$ cat src/rtl/alu_pkg.sv
// Shared ALU datapath package: comparator result encoding and comparator FSM states.
//   CMP_GT/CMP_LT/CMP_EQ/CMP_NONE : one-hot {gt, lt, eq} result codes
//   cmp_state_e                   : IDLE/RUN/DONE encoding of the sequential comparator
package alu_pkg;

    localparam logic [2:0] CMP_GT   = 3'b100;
    localparam logic [2:0] CMP_LT   = 3'b010;
    localparam logic [2:0] CMP_EQ   = 3'b001;
    localparam logic [2:0] CMP_NONE = 3'b000;

    typedef enum logic [1:0] {
        CMP_IDLE = 2'd0,
        CMP_RUN  = 2'd1,
        CMP_DONE = 2'd2
    } cmp_state_e;

    // Map a chunk compare to a one-hot result code; equal chunks give CMP_EQ.
    function automatic logic [2:0] cmp_encode(input logic gt, input logic lt);
        logic [2:0] code;
        code = CMP_EQ;
        if (gt) begin
            code = CMP_GT;
        end else if (lt) begin
            code = CMP_LT;
        end
        return code;
    endfunction

endpackage

$ cat src/rtl/cmp_chunk.sv
// Combinational CHUNK-bit unsigned magnitude compare.
//   a, b : chunk operands
//   gt   : a > b
//   lt   : a < b
//   eq   : a == b
module cmp_chunk #(
    parameter int unsigned CHUNK = 4
) (
    input  logic [CHUNK-1:0] a,
    input  logic [CHUNK-1:0] b,
    output logic             gt,
    output logic             lt,
    output logic             eq
);

    assign gt = (a > b);
    assign lt = (a < b);
    assign eq = (a == b);

endmodule

$ cat src/rtl/seq_magnitude_comparator.sv
// Multi-cycle WIDTH-bit magnitude comparator, CHUNK bits per cycle, MSB chunk first,
// unsigned or two's-complement, with start/busy/done handshake and registered flags.
//   clk, rst_n          : clock, synchronous active-low reset
//   start               : request, accepted in IDLE or DONE
//   signed_mode         : 1 = two's-complement compare; sampled with start
//   a, b                : operands; sampled with start
//   busy                : comparison in progress (RUN)
//   done                : one-cycle pulse when flags are updated
//   a_gt_b/a_lt_b/a_eq_b: registered one-hot result, held until next done
// Build option: define SEQ_CMP_EARLY_EXIT_EN to finish on the first unequal chunk;
// undefined, every compare takes NCHUNK cycles (data-independent latency).
module seq_magnitude_comparator
    import alu_pkg::*;
#(
    parameter int unsigned WIDTH = 16,
    parameter int unsigned CHUNK = 4
) (
    input  logic             clk,
    input  logic             rst_n,
    input  logic             start,
    input  logic             signed_mode,
    input  logic [WIDTH-1:0] a,
    input  logic [WIDTH-1:0] b,
    output logic             busy,
    output logic             done,
    output logic             a_gt_b,
    output logic             a_lt_b,
    output logic             a_eq_b
);

    localparam int unsigned NCHUNK = WIDTH / CHUNK;
    localparam int unsigned IDX_W  = (NCHUNK > 1) ? $clog2(NCHUNK) : 1;
    localparam logic [IDX_W-1:0] LAST_IDX = IDX_W'(NCHUNK - 1);

    cmp_state_e       state_q, state_d;
    logic [IDX_W-1:0] idx_q, idx_d;
    logic             decided_q, decided_d;
    logic [2:0]       res_q, res_d;
    logic [WIDTH-1:0] a_q, a_d;
    logic [WIDTH-1:0] b_q, b_d;
    logic             busy_q, busy_d;
    logic             done_q, done_d;
    logic [2:0]       flags_q, flags_d;

    logic [CHUNK-1:0] chunk_a, chunk_b;
    logic             c_gt, c_lt, c_eq;
    logic [2:0]       chunk_res;
    logic [2:0]       res_now;

    // Select chunk idx_q; idx 0 is the most-significant chunk.
    always_comb begin
        chunk_a = '0;
        chunk_b = '0;
        for (int unsigned k = 0; k < NCHUNK; k++) begin
            if (idx_q == IDX_W'(k)) begin
                chunk_a = a_q[WIDTH-1-k*CHUNK -: CHUNK];
                chunk_b = b_q[WIDTH-1-k*CHUNK -: CHUNK];
            end
        end
    end

    cmp_chunk #(
        .CHUNK (CHUNK)
    ) u_cmp_chunk (
        .a  (chunk_a),
        .b  (chunk_b),
        .gt (c_gt),
        .lt (c_lt),
        .eq (c_eq)
    );

    // An earlier decision wins; an undecided walk ending on an equal chunk is EQ.
    assign chunk_res = cmp_encode(c_gt, c_lt);
    assign res_now   = decided_q ? res_q : chunk_res;

    // Next-state and datapath update.
    always_comb begin
        state_d   = state_q;
        idx_d     = idx_q;
        decided_d = decided_q;
        res_d     = res_q;
        a_d       = a_q;
        b_d       = b_q;
        flags_d   = flags_q;

        case (state_q)
            CMP_IDLE, CMP_DONE: begin
                if (start) begin
                    // Flipping the sign bit maps two's complement onto offset binary,
                    // so the chunk walk stays a plain unsigned compare.
                    a_d            = a;
                    a_d[WIDTH-1]   = a[WIDTH-1] ^ signed_mode;
                    b_d            = b;
                    b_d[WIDTH-1]   = b[WIDTH-1] ^ signed_mode;
                    idx_d          = '0;
                    decided_d      = 1'b0;
                    res_d          = CMP_NONE;
                    state_d        = CMP_RUN;
                end else begin
                    state_d = CMP_IDLE;
                end
            end

            CMP_RUN: begin
                if (!decided_q && !c_eq) begin
                    decided_d = 1'b1;
                    res_d     = chunk_res;
                end
                idx_d = idx_q + IDX_W'(1);
                if (idx_q == LAST_IDX) begin
                    state_d = CMP_DONE;
                    flags_d = res_now;
                end
`ifdef SEQ_CMP_EARLY_EXIT_EN
                else if (!decided_q && !c_eq) begin
                    state_d = CMP_DONE;
                    flags_d = res_now;
                end
`endif
            end

            default: begin
                state_d = CMP_IDLE;
            end
        endcase

        busy_d = (state_d == CMP_RUN);
        done_d = (state_d == CMP_DONE);
    end

    // State and output registers.
    always_ff @(posedge clk) begin
        if (!rst_n) begin
            state_q   <= CMP_IDLE;
            idx_q     <= '0;
            decided_q <= 1'b0;
            res_q     <= CMP_NONE;
            a_q       <= '0;
            b_q       <= '0;
            busy_q    <= 1'b0;
            done_q    <= 1'b0;
            flags_q   <= CMP_NONE;
        end else begin
            state_q   <= state_d;
            idx_q     <= idx_d;
            decided_q <= decided_d;
            res_q     <= res_d;
            a_q       <= a_d;
            b_q       <= b_d;
            busy_q    <= busy_d;
            done_q    <= done_d;
            flags_q   <= flags_d;
        end
    end

    assign busy   = busy_q;
    assign done   = done_q;
    assign a_gt_b = flags_q[2];
    assign a_lt_b = flags_q[1];
    assign a_eq_b = flags_q[0];

endmodule

$ cat config.mk
export PLATFORM = asap7
export DESIGN_NAME = seq_magnitude_comparator
export DESIGN_NICKNAME = d
export VERILOG_FILES = /design/src/rtl/alu_pkg.sv /design/src/rtl/cmp_chunk.sv /design/src/rtl/seq_magnitude_comparator.sv
export SDC_FILE = /design/constraint.sdc
export NUM_CORES = 1
export LEC_CHECK = 0
export BUFFER_PORTS_ARGS = -buffer_cell BUFx3_ASAP7_75t_R
export CORE_ASPECT_RATIO = 0.75
export CORE_MARGIN = 2
export CORE_UTILIZATION = 40
export CORNER = BC
export CTS_BUF_LIST = BUFx8_ASAP7_75t_R
export DETAILED_ROUTE_END_ITERATION = 8
export PLACE_DENSITY = 0.65
export SYNTH_ARGS = -nofsm -noshare
export SYNTH_HDL_FRONTEND = slang
export SYNTH_SLANG_ARGS = --single-unit
$ cat constraint.sdc
# times in ps, capacitances in fF
create_clock -name clk -period 311 [get_ports clk]
set_input_delay 31.1 -clock clk [delete_from_list [all_inputs] [get_ports clk]]
set_output_delay 31.1 -clock clk [all_outputs]
set_load 1 [all_outputs]
Word level (Yosys, flattened, before mapping)
Cells that the tools add are included.
- register bits after elaboration: 45
- bits of input ports: 36
- output and inout port bits: 5
- logic and storage cells: 57
- $add $sub $neg: 1
- $lt $le $gt $ge: 2
- equality and inequality tests: 10
- multiplexer cells: 22
- bitwise logic cells: 2
- reduce and logical (&&, ||, !) cells: 11
- operator list (operator ; number):
    4-bit two-way mux ; 8
    3-bit two-way mux ; 4
    2-bit == test, second input constant ; 4
    2-bit case mux with 2 select lines ; 2
    2-bit by 1-bit == test with 1-bit output, second input constant ; 3
    2-bit two-way mux ; 3
    3-bit case mux with 2 select lines ; 1
    2-bit AND reduction ; 3
    4-bit == test ; 1
    4-bit greater-than comparator ; 1
    2-bit zero test ; 2
    4-bit < comparator ; 1
    2-bit != test, second input constant ; 2
    1-bit two-way mux ; 3
    3-bit AND reduction ; 1
    2-bit by 1-bit adder with 2-bit output, second input constant ; 1
    1-bit zero test ; 2
    1-bit case mux with 2 select lines ; 1
    2-bit nonzero test ; 1
    2-bit OR reduction ; 1
    1-bit XOR ; 2
    1-bit logical AND ; 1

Logic depth before layout (Yosys ltp)
Gate-level depths: netlist of run 1.
- depth after elaboration: 10
- depth in mapped cells: 8
- gate-level depth less buffers: 6

Modules after synthesis
A second synthesis of run 1 with hierarchy kept.
- cell total of the unflattened synthesis: 253
- area, all modules: 31.857 um^2
- by module, submodules not included (module ; instances ; cells each ; area an instance (um^2) ; sequential area each (um^2)):
    seq_magnitude_comparator ; 1 ; 235 ; 29.933 ; 12.539
    cmp_chunk ; 1 ; 18 ; 1.925 ; 0.000

Worst setup path after synthesis of run 1
Ideal clock, no wire load.
- kind: register to register
- from: register idx_q[1]
- to: register res_q[1]
- setup time: 9.1 ps
- arrival time: 212.3 ps
- required time: 301.9 ps
- path slack: 89.6 ps
- cell stages (with the launch flop): 9
- buffers on the path: 2
- clock period less this slack: 221.4 ps
- cell sequence: DFFHQNx1 -> BUFx6f -> BUFx12f -> NAND2x1 -> OA211x2 -> OA211x2 -> OR4x1 -> OA211x2 -> AO221x2
- cells in the longest elaborated chain, start to end: 10
- elaborated cells between the ends (all ways): 23
- classes of those cells: order compare: 2; eq/ne: 5; mux: 12; reduce/logical: 4
- RTL lines (item ; line ; RTL):
    start, declared ; seq_magnitude_comparator.sv:36 ; logic [IDX_W-1:0] idx_q, idx_d;
    start signal, assigned ; seq_magnitude_comparator.sv:145 ; idx_q <= idx_d;
    2-bit zero test ; seq_magnitude_comparator.sv:55 ; if (idx_q == IDX_W'(k)) begin
    4-bit two-way mux (4 in a row) ; seq_magnitude_comparator.sv:55 ;
    4-bit < comparator or 4-bit == test (tied branches) ; cmp_chunk.sv:17, cmp_chunk.sv:18 ;
    2-bit two-way mux or 1-bit zero test (tied branches) ; alu_pkg.sv:23, seq_magnitude_comparator.sv:105 ;
    3-bit two-way mux or 1-bit logical AND (tied branches) ; alu_pkg.sv:21, seq_magnitude_comparator.sv:105 ;
    3-bit two-way mux or 2-bit != test (tied branches) ; -- ;
    3-bit case mux with 2 select lines or 3-bit AND reduction (tied branches) ; -- ;
    end signal, assigned ; seq_magnitude_comparator.sv:147 ; res_q <= res_d;
    end, declared ; seq_magnitude_comparator.sv:38 ; logic [2:0] res_q, res_d;
Parallel ways exist; a longest one is shown, timed or not. The select of a mux whose other input is x is not followed.
A chain may end at the register's enable or synchronous reset.

Final worst setup path of run 1
Ends and elaborated chain as after synthesis.

==> results.md, run 1 <==
- At the pin with the least slew margin, the transition time is 139 ps.
- The final clock skew is 1.96 ps.
- The path type of the worst min-delay path is in2reg.
- In the finished design, the share of the clock period the worst path needs comes to 0.801.
- Across all setup checks in the final design, the least slack found is 62.0 ps.
- The power per unit of standard cell area is 13700 nW/um^2.
- After the last flow step, the layout net total stands at 308.
- The footprint of the multi-input gates is 18.3 um^2.
- The startpoint identified for the worst register-to-register timing path is idx_q[1]$_SDFFE_PN0P_.
- Routability-driven placement finished with a final weighted congestion of 0.536.
- The worst setup path is captured at a flop.
- The synthesized design contains 43 register bits.
- The global-route wire length before repair is 1000 um.
- The first TritonRoute pass finished after 4 iterations.
- Setup repair after global routing left no endpoint under its margin.
- Counting every instance in the synthesized netlist gives 239.
- The fraction of M2 tracks used by global routing is 0.114.
- Derived from the worst setup path, the maximum achievable clock frequency is 4020 MHz.
- The tightest hold path in the finished design has a slack of 12.6 ps.
- For this configuration, the core starts out at a cell density of 0.422.
- Compared with the post-synthesis result, the final layout area differs by 14.5%.
- Summed over all failing endpoints, the final setup total negative slack is 0 ps.
- The number of gates resized after CTS is 0.
- The count of clock tree sinks is 43.
- Wires add up to 618 um.
- Counting instances in the post-synthesis netlist gives the leading cell types as OA211x2_ASAP7_75t_R, DFFHQNx1_ASAP7_75t_R, NAND2x1_ASAP7_75t_R.
- The count of distinct cell types in the synthesized netlist is 30.
- After filler insertion, the fill cell instance count of the layout stands at 401.
- The share of total power dissipated in the clock network is 0.297.
- Of the total power, combinational logic draws 0.239.
- Measured along the y axis, the die boundary spans 11.9 um.
- After legalization and detailed placement, the total HPWL measured 466 um.
- Setup slack on the worst reg-to-reg path comes out at 62 ps.
- The hold-critical path depth is 2.
- In this run the remaining antenna-violating nets after routing total 0.
- At the worst endpoint, the required time is 346 ps.
- The DRC violation count after routing is 0.
- The data arrival time of the worst path is 284 ps.
- The share of the Yosys chip area taken by registers is 0.376.
- The mean cell area of the mapped netlist is 0.140 um^2.
- For this run, the leading register cell type out of synthesis is DFFHQNx1_ASAP7_75t_R.
- The post-synthesis instance area is 33.4 um^2.
- The largest total area in the synthesized netlist belongs to DFFHQNx1_ASAP7_75t_R.
- The total of hold buffers inserted after clock tree synthesis is 0.
- The share of the synthesized area in the top cell type is 0.376.
- Summed over all cells, the static leakage comes to 0.0239 uW.
- The M3 routing resource usage after global routing is 0.0675.
- Entering global routing, the biggest net connects 62 pins.
- The row count is 28.
- In this run, CTS created clock tree buffers numbering 5.
- The via count of the first global-routing pass is 2029.
- Counting I/O delays and the setup requirement, the final critical path takes 249 ps.
- The number of inserted diodes is 0.
- TritonCTS built the clock tree.
- The number of setup buffers added after CTS is 0.
- The post-synthesis async set-or-reset flop share is 0.
- The flow ran to the end, and the final reports show no timing, DRC or antenna violations.
- The cell depth of the worst flop-to-flop path is 7.
- In the final layout, the share of cells above drive strength 1 is 0.520.
- For this block, the via count after detailed routing is 2207.
- STA classifies the critical path startpoint as a flop.
- The clock tree synthesis step divided the H-tree into 2 levels.
- The synthesized net count is 275.
- The number of max-cap violations is 0.
- The final number of hold-violating endpoints is 0.
- The largest fanout of any net on the critical path is 24.
- The later pin in the worst-skew pair is clocked with a latency of 37 ps.
- The final-report max-slew violation count is 0.
- The die covers 173 um^2.
- Clock-pin slew was measured on the worst setup and hold paths at 14 ps.
- During placement, the flow inserted port buffers numbering 40.
- For this block, the initial DRC count from the detailed router was 57.
- The instance count after placement with tap cells included is 321.
- The cell with the most instances after synthesis is OA211x2_ASAP7_75t_R.
- After the flow finishes, the layout carries non-filler instances totaling 329.
- The number of setup violations in the final report is 0.
- The number of warnings reported in the yosys synthesis log is 1.
- The footprint of the flip-flops and latches is 12.5 um^2.
- The core region area is 79.2 um^2.
- In the post-synthesis netlist, the biggest area contributors are DFFHQNx1_ASAP7_75t_R, OA211x2_ASAP7_75t_R, NAND2x1_ASAP7_75t_R.
- The internal portion of the total power is 376 uW.
- The sink of the worst hold path is a_q[8]$_SDFFE_PN0P_.
- The total routing usage reported by global routing is 0.0445.
- The global-route track usage on M4 is 0.0261.
- The clock passes through at most 2 buffers.
- The worst hold path begins at a[8].
- The count of pins on the block boundary is 41.
- Global routing finished with a remaining overflow of 0.
- The critical path in this run is classified as reg2reg.
- The worst IR drop on VDD is 0.00567 V.
- Dividing the detail-routed via count by the number of cells gives 6.71.
- The global routing stage identified its most utilized layer as M2.
- Measured against its own limit, the worst slew margin works out to 0.565.
- In this run the power spent charging and discharging nets is 146 uW.
- The sequential share of power is 0.464.
- The clock tree root driver cell is BUFx8_ASAP7_75t_R.
- The final routed wire length divided by cell count is 1.88 um.
- The floorplan die width is 14.5 um.
- The worst register-to-register path ends at res_q[1]$_SDFFE_PN0P_.
- The minimum setup slack after placement is 59.7 ps.
- The net switching share of the total power is 0.280.
placed cells by master (no fill, tap or decap), drive strengths merged, types with 7 or more instances in the layout:
| cell | netlist | final |
|---|---|---|
| INV | 20 | 23 |
| OR2 | 8 | 8 |
| AO211 | 12 | 12 |
| BUF | 17 | 48 |
| DFFHQN | 43 | 43 |
| NAND2 | 36 | 36 |
| OA211 | 47 | 47 |
| OA21 | 7 | 7 |
| AND2 | 11 | 11 |
layer usage:
metal  part of all wire  routed length, um
M2                 0.49                300
M3                 0.38                235
M4                0.095                 59
M5                0.034                 21
M6                    0                  0
M7                    0                  0
per-stage QoR:
stage,utilization,cell area (um^2),power [uW]
6_report,0.483,38.2,522
5_1_grt,0.483,38.2,537
4_1_cts,0.483,38.2,524
3_5_place_dp,0.469,37.1,373
3_3_place_gp,0.469,37.1,373
2_1_floorplan,-,33.4,353
power groups by stage:
stage | logic [uW] | registers (uW) | clock network, uW
after global routing | 131 | 243 | 162
after floorplan | 106 | 247 | 0
after CTS | 125 | 242 | 157
after global placement | 124 | 249 | 0
after detailed placement | 125 | 249 | 0
final | 125 | 242 | 155
how the worst max path moves through the flow:
stage | startpoint | endpoint | slack (ps) | cells after the start
floorplan | idx_q[1]$_SDFFE_PN0P_ | res_q[1]$_SDFFE_PN0P_ | 90 | 8
global placement | idx_q[1]$_SDFFE_PN0P_ | res_q[2]$_SDFFE_PN0P_ | 62 | 7
detailed placement | idx_q[1]$_SDFFE_PN0P_ | res_q[1]$_SDFFE_PN0P_ | 60 | 7
CTS | idx_q[1]$_SDFFE_PN0P_ | res_q[1]$_SDFFE_PN0P_ | 63 | 7
global route | idx_q[1]$_SDFFE_PN0P_ | res_q[1]$_SDFFE_PN0P_ | 54 | 7
finish | idx_q[1]$_SDFFE_PN0P_ | res_q[1]$_SDFFE_PN0P_ | 62 | 7
critical path, cell delays in order (launching register included):
cell                  delay [ps]
DFFHQNx1_ASAP7_75t_R          50
BUFx3_ASAP7_75t_R             33
AND2x2_ASAP7_75t_R            24
AO211x2_ASAP7_75t_R           18
OA211x2_ASAP7_75t_R           29
OR4x1_ASAP7_75t_R             36
OA211x2_ASAP7_75t_R           26
AO221x2_ASAP7_75t_R           25
final cells by class:
type | instances | share of cell area
Multi-Input combinational cell | 159 | 0.479
Clock buffer | 5 | 0.0229
Clock inverter | 3 | 0.00610
Timing Repair Buffer | 43 | 0.0984
Tap cell | 56 | 0.0427
Sequential cell | 43 | 0.328
Inverter | 20 | 0.0233
sequential cells by signal, indices dropped and copies added (netlist names):
name / cells
a_q: 16
idx_q: 2
flags_q: 3
res_q: 3
decided_q: 1
b_q: 16
state_q: 1
busy: 1
logic make-up (layout without fill, tap and decap cells):
| kind of cell | after synthesis | after routing | synth area share |
|---|---|---|---|
| buf+inv | 37 | 71 | 0.0764 |
| flops | 43 | 43 | 0.376 |
| simple gates | 76 | 76 | 0.204 |
| xor+xnor | 2 | 2 | 0.00961 |
| compound gates | 81 | 81 | 0.334 |
Note: power is estimated with default switching activity, not from simulation.
==> inputs of run 2 (changes only) <==
--- a/config.mk
+++ b/config.mk
@@ -5,6 +5,7 @@
 export SDC_FILE = /design/constraint.sdc
 export NUM_CORES = 1
 export LEC_CHECK = 0
+export ABC_AREA = 1
 export BUFFER_PORTS_ARGS = -buffer_cell BUFx3_ASAP7_75t_R
 export CORE_ASPECT_RATIO = 0.75
 export CORE_MARGIN = 2
==> constraint.sdc (replaced) <==
# times in ps, capacitances in fF
create_clock -name clk -period 235 [get_ports clk]
set_input_delay 23.5 -clock clk [delete_from_list [all_inputs] [get_ports clk]]
set_output_delay 23.5 -clock clk [all_outputs]
set_load 1 [all_outputs]
==> results.md, run 2 <==
- The tightest min-delay check is of the in2reg type.
- The mean cell area of the mapped netlist is 0.129 um^2 (-7.5%).
- The length of routed M4 wiring is 43 um (-27%).
- The number of max-cap violations is 0 (unchanged).
- The tree is rooted in a BUFx8_ASAP7_75t_R.
- The post-synthesis instance area is 36.1 um^2 (+8.0%).
- The post-detailed-routing wire length is 688 um (+11%).
- The count of distinct cell types in the synthesized netlist came to 26 (-13%).
- The synthesized netlist cell count came to 279 (+17%).
- The final clock skew is 2.08 ps (+0.120 ps).
- The number of synthesized register bits was 43 (unchanged).
- The global-route wire length before repair was 1110 um (+11%).
- The detailed-placement wirelength estimate was 529 um (+14%).
- The power dissipated by switching net loads is 212 uW (+45%).
- The footprint of the multi-input gates is 20.0 um^2 (+9.1%).
- Of all cell types, the one taking the most synthesized area is DFFHQNx1_ASAP7_75t_R.
- The power per unit of standard cell area is 16600 nW/um^2 (+21%).
- The share of the synthesized area in the top cell type is 0.348 (-0.0279).
- The library cell used most frequently in the layout, excluding fill and tap cells, is BUFx3_ASAP7_75t_R.
- The wire length on M3 is 278 um (+18%).
- The overall power of the completed layout is 711 uW (+36%).
- The die area is 183 um^2 (+5.6%).
- The worst hold margin was 1.22 ps (-11.4 ps).
- The dominant cell type by count on the critical path is NAND2x1_ASAP7_75t_R.
- The library cells used most frequently in the layout, excluding fill and tap cells, are BUFx3_ASAP7_75t_R, OA21x2_ASAP7_75t_R, DFFHQNx1_ASAP7_75t_R, INVx1_ASAP7_75t_R, NAND2x1_ASAP7_75t_R.
- The synthesized net count was 315 (+15%).
- The count of port buffers added during placement is 40 (unchanged).
- The number of inserted diodes came to 0 (unchanged).
- The maximum frequency from static timing analysis came to 4340 MHz (+8.2%).
- The start-to-end type of the worst setup path is reg2reg.
- The average via count per standard cell was 6.02 (-10%).
- The final routed wire length divided by cell count is 1.72 um (-8.2%).
- The residual overflow from global routing was 0 (unchanged).
- The maximum level of the CTS H-tree is 2 (unchanged).
- The maximum number of pins on one net before global-route repair came to 39 (-37%).
- The total routing usage reported by global routing is 0.0467 (+0.00215).
- The number of vias after detailed routing is 2401 (+8.8%).
- The M2 wire length is 337 um (+12%).
- The largest registers in the layout are a_q x16, b_q x16.
- The minimum setup slack after placement is 1.09 ps (-58.6 ps).
- The overall die height was 12.2 um (+2.6%).
- The highest metal layer carrying signal wires in the routed design is M5.
- STA classifies the critical path startpoint as a flop.
- The net switching share of the total power came to 0.299 (+0.0186).
- The iteration-0 DRC count of the detailed router is 23 (-60%).
- The count of antenna-violating nets left after detailed routing came to 0 (unchanged).
- The clock network fraction of total power was 0.262 (-0.035).
- Among all stages on the critical path, the largest delay is contributed by DFFHQNx1_ASAP7_75t_R.
- The final worst setup slack is 4.83 ps (-57.2 ps).
- The buffer levels on the longest clock path is 2 (unchanged).
- The proportion of synthesized chip area in sequential cells is 0.348 (-0.0279).
- The fill cell instance count of the final layout is 464 (+16%).
- The share of total power in combinational logic is 0.288 (+0.049).
- The clock edge transition at the registers on the reported setup and hold paths came to 12 ps (-2 ps).
- The required time reported for the critical path endpoint is 261 ps (-85 ps).
- The post-route standard cell area excluding fillers came to 42.9 um^2 (+12%).
- Counting instances in the post-synthesis netlist gives the leading cell types as DFFHQNx1_ASAP7_75t_R, OA21x2_ASAP7_75t_R, INVx1_ASAP7_75t_R.
- The DRC violation count after routing is 0 (unchanged).
- The count of clock tree sinks came to 43 (unchanged).
- The initial standard-cell utilization of the core was 0.422 (+0.000757).
- The via count of the first global-routing pass is 2284 (+13%).
- The kind of end point of the critical path is a flop.
- The floorplan die width came to 15.0 um (+2.9%).
- The predominant post-synthesis flop cell is DFFHQNx1_ASAP7_75t_R.
- The slew of the pin with the lowest slew margin is 73.7 ps (-65.4 ps).
- The number of warnings reported in the yosys synthesis log is 1 (unchanged).
- The data arrival time of the worst path is 256 ps (-27 ps).
- The run finished with clean final reports.
- The share of the clock period used by the worst path after layout is 0.979 (+0.179).
- The clock latency of the later-clocked register in the worst-skew pair is 37 ps (about the same).
- The share of layout cells above drive strength 1 is 0.440 (-0.0803).
- Walking the worst path, the cells encountered are BUFx6f > NAND2x2 > NOR2x1 > NOR2x1 > NAND2x1 > NAND2x1 > AOI21x1 > NAND2x1 > OAI21x1 > OR2x2 > AOI21x1.
- Ranked by total cell area, the synthesized netlist is headed by DFFHQNx1_ASAP7_75t_R, OA21x2_ASAP7_75t_R, NAND2x1_ASAP7_75t_R.
- The post-placement cell area is 40.1 um^2 (+8.0%).
- The sequential share of power is 0.450 (-0.014).
- Relative to the synthesized area, the layout overhead comes to 18.9%.
- The core region area came to 85.4 um^2 (+7.8%).
- The static power due to leakage was 0.0270 uW (+13%).
- The utilization after layout is 0.502 (+0.0194).
- The maximum cell stage delay along the critical path is 38 ps (-12 ps).
- The largest fanout of any net on the critical path is 12 (-50%).
- The number of nets in the layout was 378 (+23%).
- The worst IR drop on VDD is 0.00764 V (+35%).
- The internal power summed over all cells is 499 uW (+33%).
- The final-report max-slew violation count is 0 (unchanged).
- The post-synthesis async set-or-reset flop share came to 0 (unchanged).
- The footprint of the flip-flops and latches was 12.5 um^2 (unchanged).
- The post-route minimum period is 230 ps (-18.8 ps).
- The total CTS buffers is 5 (unchanged).
- The row count is 29 (+3.6%).
- The number of setup violations in the final report was 0 (unchanged).
- The clock tree from TritonCTS is done.
- The count of pins on the block boundary came to 41 (unchanged).
- The routability congestion estimate from global placement is 0.532 (-0.78%).
- The max-slew headroom at the worst pin is 0.770 (+0.204).
- The number of optimization iterations in the first detailed-route pass is 4 (unchanged).
- The final number of hold-violating endpoints is 0 (unchanged).
run 2: cell families (layout without fill, tap and decap cells):
logic type	Yosys count	count (layout)	synth area share
buffers and inverters	51	113	0.101
and+or+nand+nor	93	93	0.269
DFF	43	43	0.348
xor gates and xnor gates	4	4	0.0178
AOI/OAI and AO/OA	88	88	0.265
run 2: through the flow:
stage | std cells | setup TNS (ps)
final | 399 | 0
after floorplan | 279 | 0
after global routing | 399 | -0.0561
after detailed placement | 369 | 0
after CTS | 388 | 0
after global placement | 369 | 0
run 2: power by group through the flow:
stage                     clock network [uW]  registers (uW)  logic (uW)
after floorplan                            0             325         172
after global placement                     0             329         193
after detailed placement                   0             329         195
after CTS                                188             321         201
after global routing                     197             321         215
final                                    186             320         205
run 2: repair_timing:
item	CTS	global route
hold endpoints to repair	12	7
pin swaps	0	2
setup endpoints to repair	1	3
resized for setup	0	1
setup buffers	1	4
hold buffers	12	7
run 2: critical path, delay by kind of cell (launching register included):
kind,cells,cell delay [ps]
and+or+nand+nor,7,114
DFF,1,38
AOI/OAI and AO/OA,3,37
buffers and inverters,1,21
run 2: path summary, 6_finish.rpt:
check / start / to / slack [ps] / cells past startpoint
worst max-delay path: idx_q[1]$_SDFFE_PN0P_ / res_q[2]$_SDFFE_PN0P_ / 5 / 11
worst min-delay path: a[5] / a_q[5]$_SDFFE_PN0P_ / 1 / 2
worst max register to register: idx_q[1]$_SDFFE_PN0P_ / res_q[2]$_SDFFE_PN0P_ / 5 / 11
worst min register to register: b_q[11]$_SDFFE_PN0P_ / b_q[11]$_SDFFE_PN0P_ / 39 / 1
run 2: cell type report:
type	count	share of cell area
multi-input combinational	185	0.465
sequential	43	0.292
timing repair buffer	72	0.143
tap	58	0.0394
inverter	35	0.0381
clock buffer	5	0.0204
clock inverter	1	0.00102
run 2: metal layers:
layer  vias to the layer above  GRT usage
M1                        1032          -
M4                          23     0.0204
M2                        1257      0.115
M6                           0          0
M7                           -          0
M5                           0     0.0148
M3                          89     0.0782
==> inputs of run 3 (changes only) <==
--- a/config.mk
+++ b/config.mk
@@ -16,4 +16,6 @@
 export PLACE_DENSITY = 0.65
 export SYNTH_ARGS = -nofsm -noshare
 export SYNTH_HDL_FRONTEND = slang
+export SYNTH_HIERARCHICAL = 1
+export SYNTH_MINIMUM_KEEP_SIZE = 0
 export SYNTH_SLANG_ARGS = --single-unit
==> results.md, run 3 <==
- The post-placement cell area is 39.5 um^2 (-1.6%).
- The hold-critical path depth was 3 (+1).
- The iteration-0 DRC count of the detailed router is 36 (+57%).
- The utilization after layout is 0.554 (+0.0516).
- The post-synthesis async set-or-reset flop share was 0 (unchanged).
- The length of routed M4 wiring is 44 um (+2.3%).
- The cell with the most instances after synthesis is DFFHQNx1_ASAP7_75t_R.
- TritonCTS built the clock tree.
- The floorplan die width came to 14.6 um (-2.5%).
- The initial standard-cell utilization of the core was 0.423 (+0.000751).
- The total routing usage reported by global routing is 0.0449 (-0.00180).
- The buffer levels on the longest clock path was 2 (unchanged).
- The count of port buffers added during placement is 40 (unchanged).
- The final number of hold-violating endpoints was 0 (unchanged).
- The number of warnings reported in the yosys synthesis log was 33 (+32).
- The global-route wire length before repair is 1020 um (-8.2%).
- The proportion of synthesized chip area in sequential cells was 0.372 (+0.0247).
- The via count of the first global-routing pass is 2288 (+0.18%).
- The data arrival time of the worst path is 279 ps (+23 ps).
- The fill cell instance count of the final layout is 429 (-7.5%).
- The endpoint of the most critical register-to-register path is res_q[1]$_SDFFE_PN0P_.
- The number of vias after detailed routing was 2290 (-4.6%).
- The sink of the worst hold path is b_q[15]$_SDFFE_PN0P_.
- The mean cell area of the mapped netlist was 0.132 um^2 (+1.8%).
- The residual overflow from global routing is 0 (unchanged).
- The final worst setup slack was -15.2 ps (-20.0 ps).
- The final routed wire length divided by cell count is 1.47 um (-15%).
- The detailed-placement wirelength estimate is 466 um (-12%).
- The final-report max-slew violation count is 0 (unchanged).
- The share of layout cells above drive strength 1 is 0.470 (+0.0299).
- The run finished, with violations left.
- The wire length on M3 is 260 um (-6.5%).
- The startpoint type of the worst setup path is a flop.
- The critical path in this run is classified as reg2reg.
- Yosys attributes the largest share of cell area to DFFHQNx1_ASAP7_75t_R, AOI21x1_ASAP7_75t_R, NAND2x1_ASAP7_75t_R.
- In the layout the commonest cells are BUFx3_ASAP7_75t_R, DFFHQNx1_ASAP7_75t_R, AOI21x1_ASAP7_75t_R, BUFx2_ASAP7_75t_R, INVx1_ASAP7_75t_R.
- The die area came to 174 um^2 (-4.7%).
- The beginning of the worst register-to-register path is idx_q[0]$_SDFFE_PN0P_.
- The number of nets in the layout was 382 (+1.1%).
- The area added between synthesis and finish is 30.9%.
- The count of clock tree sinks came to 43 (unchanged).
- The number of optimization iterations in the first detailed-route pass is 2 (-2).
- The required time reported for the critical path endpoint is 264 ps (+3 ps).
- The power per unit of standard cell area came to 18200 nW/um^2 (+9.4%).
- The slew of the pin with the lowest slew margin is 103 ps (+29.0 ps).
- The synthesized netlist cell count is 256 (-8.2%).
- The clock tree root driver cell is BUFx8_ASAP7_75t_R.
- The path type of the worst min-delay path is in2reg.
- The synthesized net count is 292 (-7.3%).
- By count the netlist is led by DFFHQNx1_ASAP7_75t_R, AOI21x1_ASAP7_75t_R, INVx1_ASAP7_75t_R.
- The routability congestion estimate from global placement is 0.544 (+2.4%).
- The total CTS buffers is 5 (unchanged).
- The setup slack on the worst flop-to-flop path is -15 ps (-20 ps).
- Setup repair after global routing could not meet its margin everywhere.
- The checks that failed: setup timing.
- The number of max-cap violations was 0 (unchanged).
- The footprint of the multi-input gates is 18.7 um^2 (-6.1%).
- The predominant post-synthesis flop cell is DFFHQNx1_ASAP7_75t_R.
- The number of setup violations in the final report is 7 (+7).
- The largest fanout of any net on the critical path is 7 (-5).
- The worst hold margin is 6.50 ps (+5.27 ps).
- The cell depth of the worst flop-to-flop path is 13 (+2).
- The number of inserted diodes is 0 (unchanged).
- The largest registers in the layout are a_q x16, b_q x16.
- The count of antenna-violating nets left after detailed routing is 0 (unchanged).
- The most common library cell in the layout ignoring fill and taps is BUFx3_ASAP7_75t_R.
- The average via count per standard cell came to 5.68 (-5.6%).
- The DRC violation count after routing is 0 (unchanged).
- The count of pins on the block boundary is 41 (unchanged).
- The maximum level of the CTS H-tree is 2 (unchanged).
- The post-detailed-routing wire length is 593 um (-14%).
- The post-synthesis instance area is 33.7 um^2 (-6.6%).
- The share of the clock period used by the worst path after layout came to 1.06 (+0.0851).
- The maximum number of pins on one net before global-route repair is 45 (+15%).
- The row count is 28 (-3.4%).
- The clock edge transition at the registers on the reported setup and hold paths is 13 ps (about the same).
- The post-route minimum period is 250 ps (+20.0 ps).
- The worst IR drop on VDD is 0.00690 V (-9.7%).
- The final clock skew is 2.45 ps (+0.376 ps).
- The clock latency of the later-clocked register in the worst-skew pair came to 38 ps (about the same).
- The maximum frequency from static timing analysis is 4000 MHz (-8.0%).
- The number of synthesized register bits is 43 (unchanged).
- The static power due to leakage came to 0.0268 uW (-0.94%).
- The kind of end point of the critical path is a flop.
- The count of distinct cell types in the synthesized netlist came to 25 (-3.8%).
- The core region area is 79.6 um^2 (-6.8%).
- The worst min-delay path startpoint is b[15].
- The overall die height was 11.9 um (-2.3%).
- The dominant cell type by area after synthesis is DFFHQNx1_ASAP7_75t_R.
- The overall power of the completed layout was 800 uW (+12%).
- The M2 wire length is 250 um (-26%).
- The share of the synthesized area in the top cell type is 0.372 (+0.0247).
- The footprint of the flip-flops and latches was 12.6 um^2 (+0.23%).
- The total negative setup slack is -97.6 ps (-97.6 ps).
- The post-route standard cell area excluding fillers is 44.1 um^2 (+2.8%).
- The max-slew headroom at the worst pin was 0.679 (-0.0907).
[run 3: per-stage QoR]
| stage | cells | setup slack, ps |
|---|---|---|
| 2_1_floorplan | 256 | -17.7 |
| 3_3_place_gp | 357 | -23.9 |
| 3_5_place_dp | 357 | -24.4 |
| 4_1_cts | 398 | -14.7 |
| 5_1_grt | 403 | -24.9 |
| 6_report | 403 | -15.2 |
[run 3: logic make-up after synthesis]
group / after synthesis / share of synthesized area
compound gates: 95 / 0.329
simple gates: 64 / 0.187
buf+inv: 49 / 0.0879
flops: 43 / 0.372
xor+xnor: 5 / 0.0247
[run 3: what timing repair did]
item,in CTS,in global routing
endpoints found under the hold margin,30,0
gates cloned,1,0
setup buffers,2,5
hold buffers,30,0
resized for setup,6,2
setup endpoints to repair,7,7
pin swaps,9,3
[run 3: report_power, final]
| part | internal (uW) | switching, uW |
|---|---|---|
| Combinational | 119 | 131 |
| Clock | 122 | 102 |
| Sequential | 306 | 20.3 |
| Total | 547 | 253 |
[run 3: per-layer routing]
layer	vias up	part of all wire	GRT usage
M1	1008	-	-
M4	28	0.074	0.0217
M3	77	0.44	0.0823
M5	0	0.064	0.0213
M2	1177	0.42	0.0953
M6	0	0	0
M7	-	0	0
[run 3: cell type report]
cell class,instances,share of cell area
Tap cell,56,0.0370
Multi-Input combinational cell,165,0.425
Timing Repair Buffer,95,0.185
Clock buffer,6,0.0238
Inverter,36,0.0394
Clock inverter,2,0.00430
Sequential cell,43,0.285
[run 3: critical path, stage by stage (launching register included)]
cell and delay, ps:
DFFHQNx2_ASAP7_75t_R 51, BUFx6f_ASAP7_75t_R 18, NOR2x2_ASAP7_75t_R 13, BUFx3_ASAP7_75t_R 17, AOI22x1_ASAP7_75t_R 9, NAND2x1_ASAP7_75t_R 16, XNOR2x2_ASAP7_75t_R 29, NAND3x1_ASAP7_75t_R 14
NOR2x2_ASAP7_75t_R 14, INVx2_ASAP7_75t_R 9, NAND2x2_ASAP7_75t_R 9, OAI21x1_ASAP7_75t_R 19, OAI21x1_ASAP7_75t_R 11, NOR2x1_ASAP7_75t_R 9
[run 3: worst max path at each step]
stage                                          to  cells after the start                   from
after floorplan           flags_q[1]$_SDFFE_PN0P_                     15  idx_q[0]$_SDFFE_PN0P_
after global placement      res_q[2]$_SDFFE_PN0P_                     13  idx_q[1]$_SDFFE_PN0P_
after detailed placement    res_q[2]$_SDFFE_PN0P_                     13  idx_q[1]$_SDFFE_PN0P_
after CTS                   res_q[1]$_SDFFE_PN0P_                     13  idx_q[0]$_SDFFE_PN0P_
after global routing      flags_q[0]$_SDFFE_PN0P_                     14  idx_q[0]$_SDFFE_PN0P_
final                       res_q[1]$_SDFFE_PN0P_                     13  idx_q[0]$_SDFFE_PN0P_
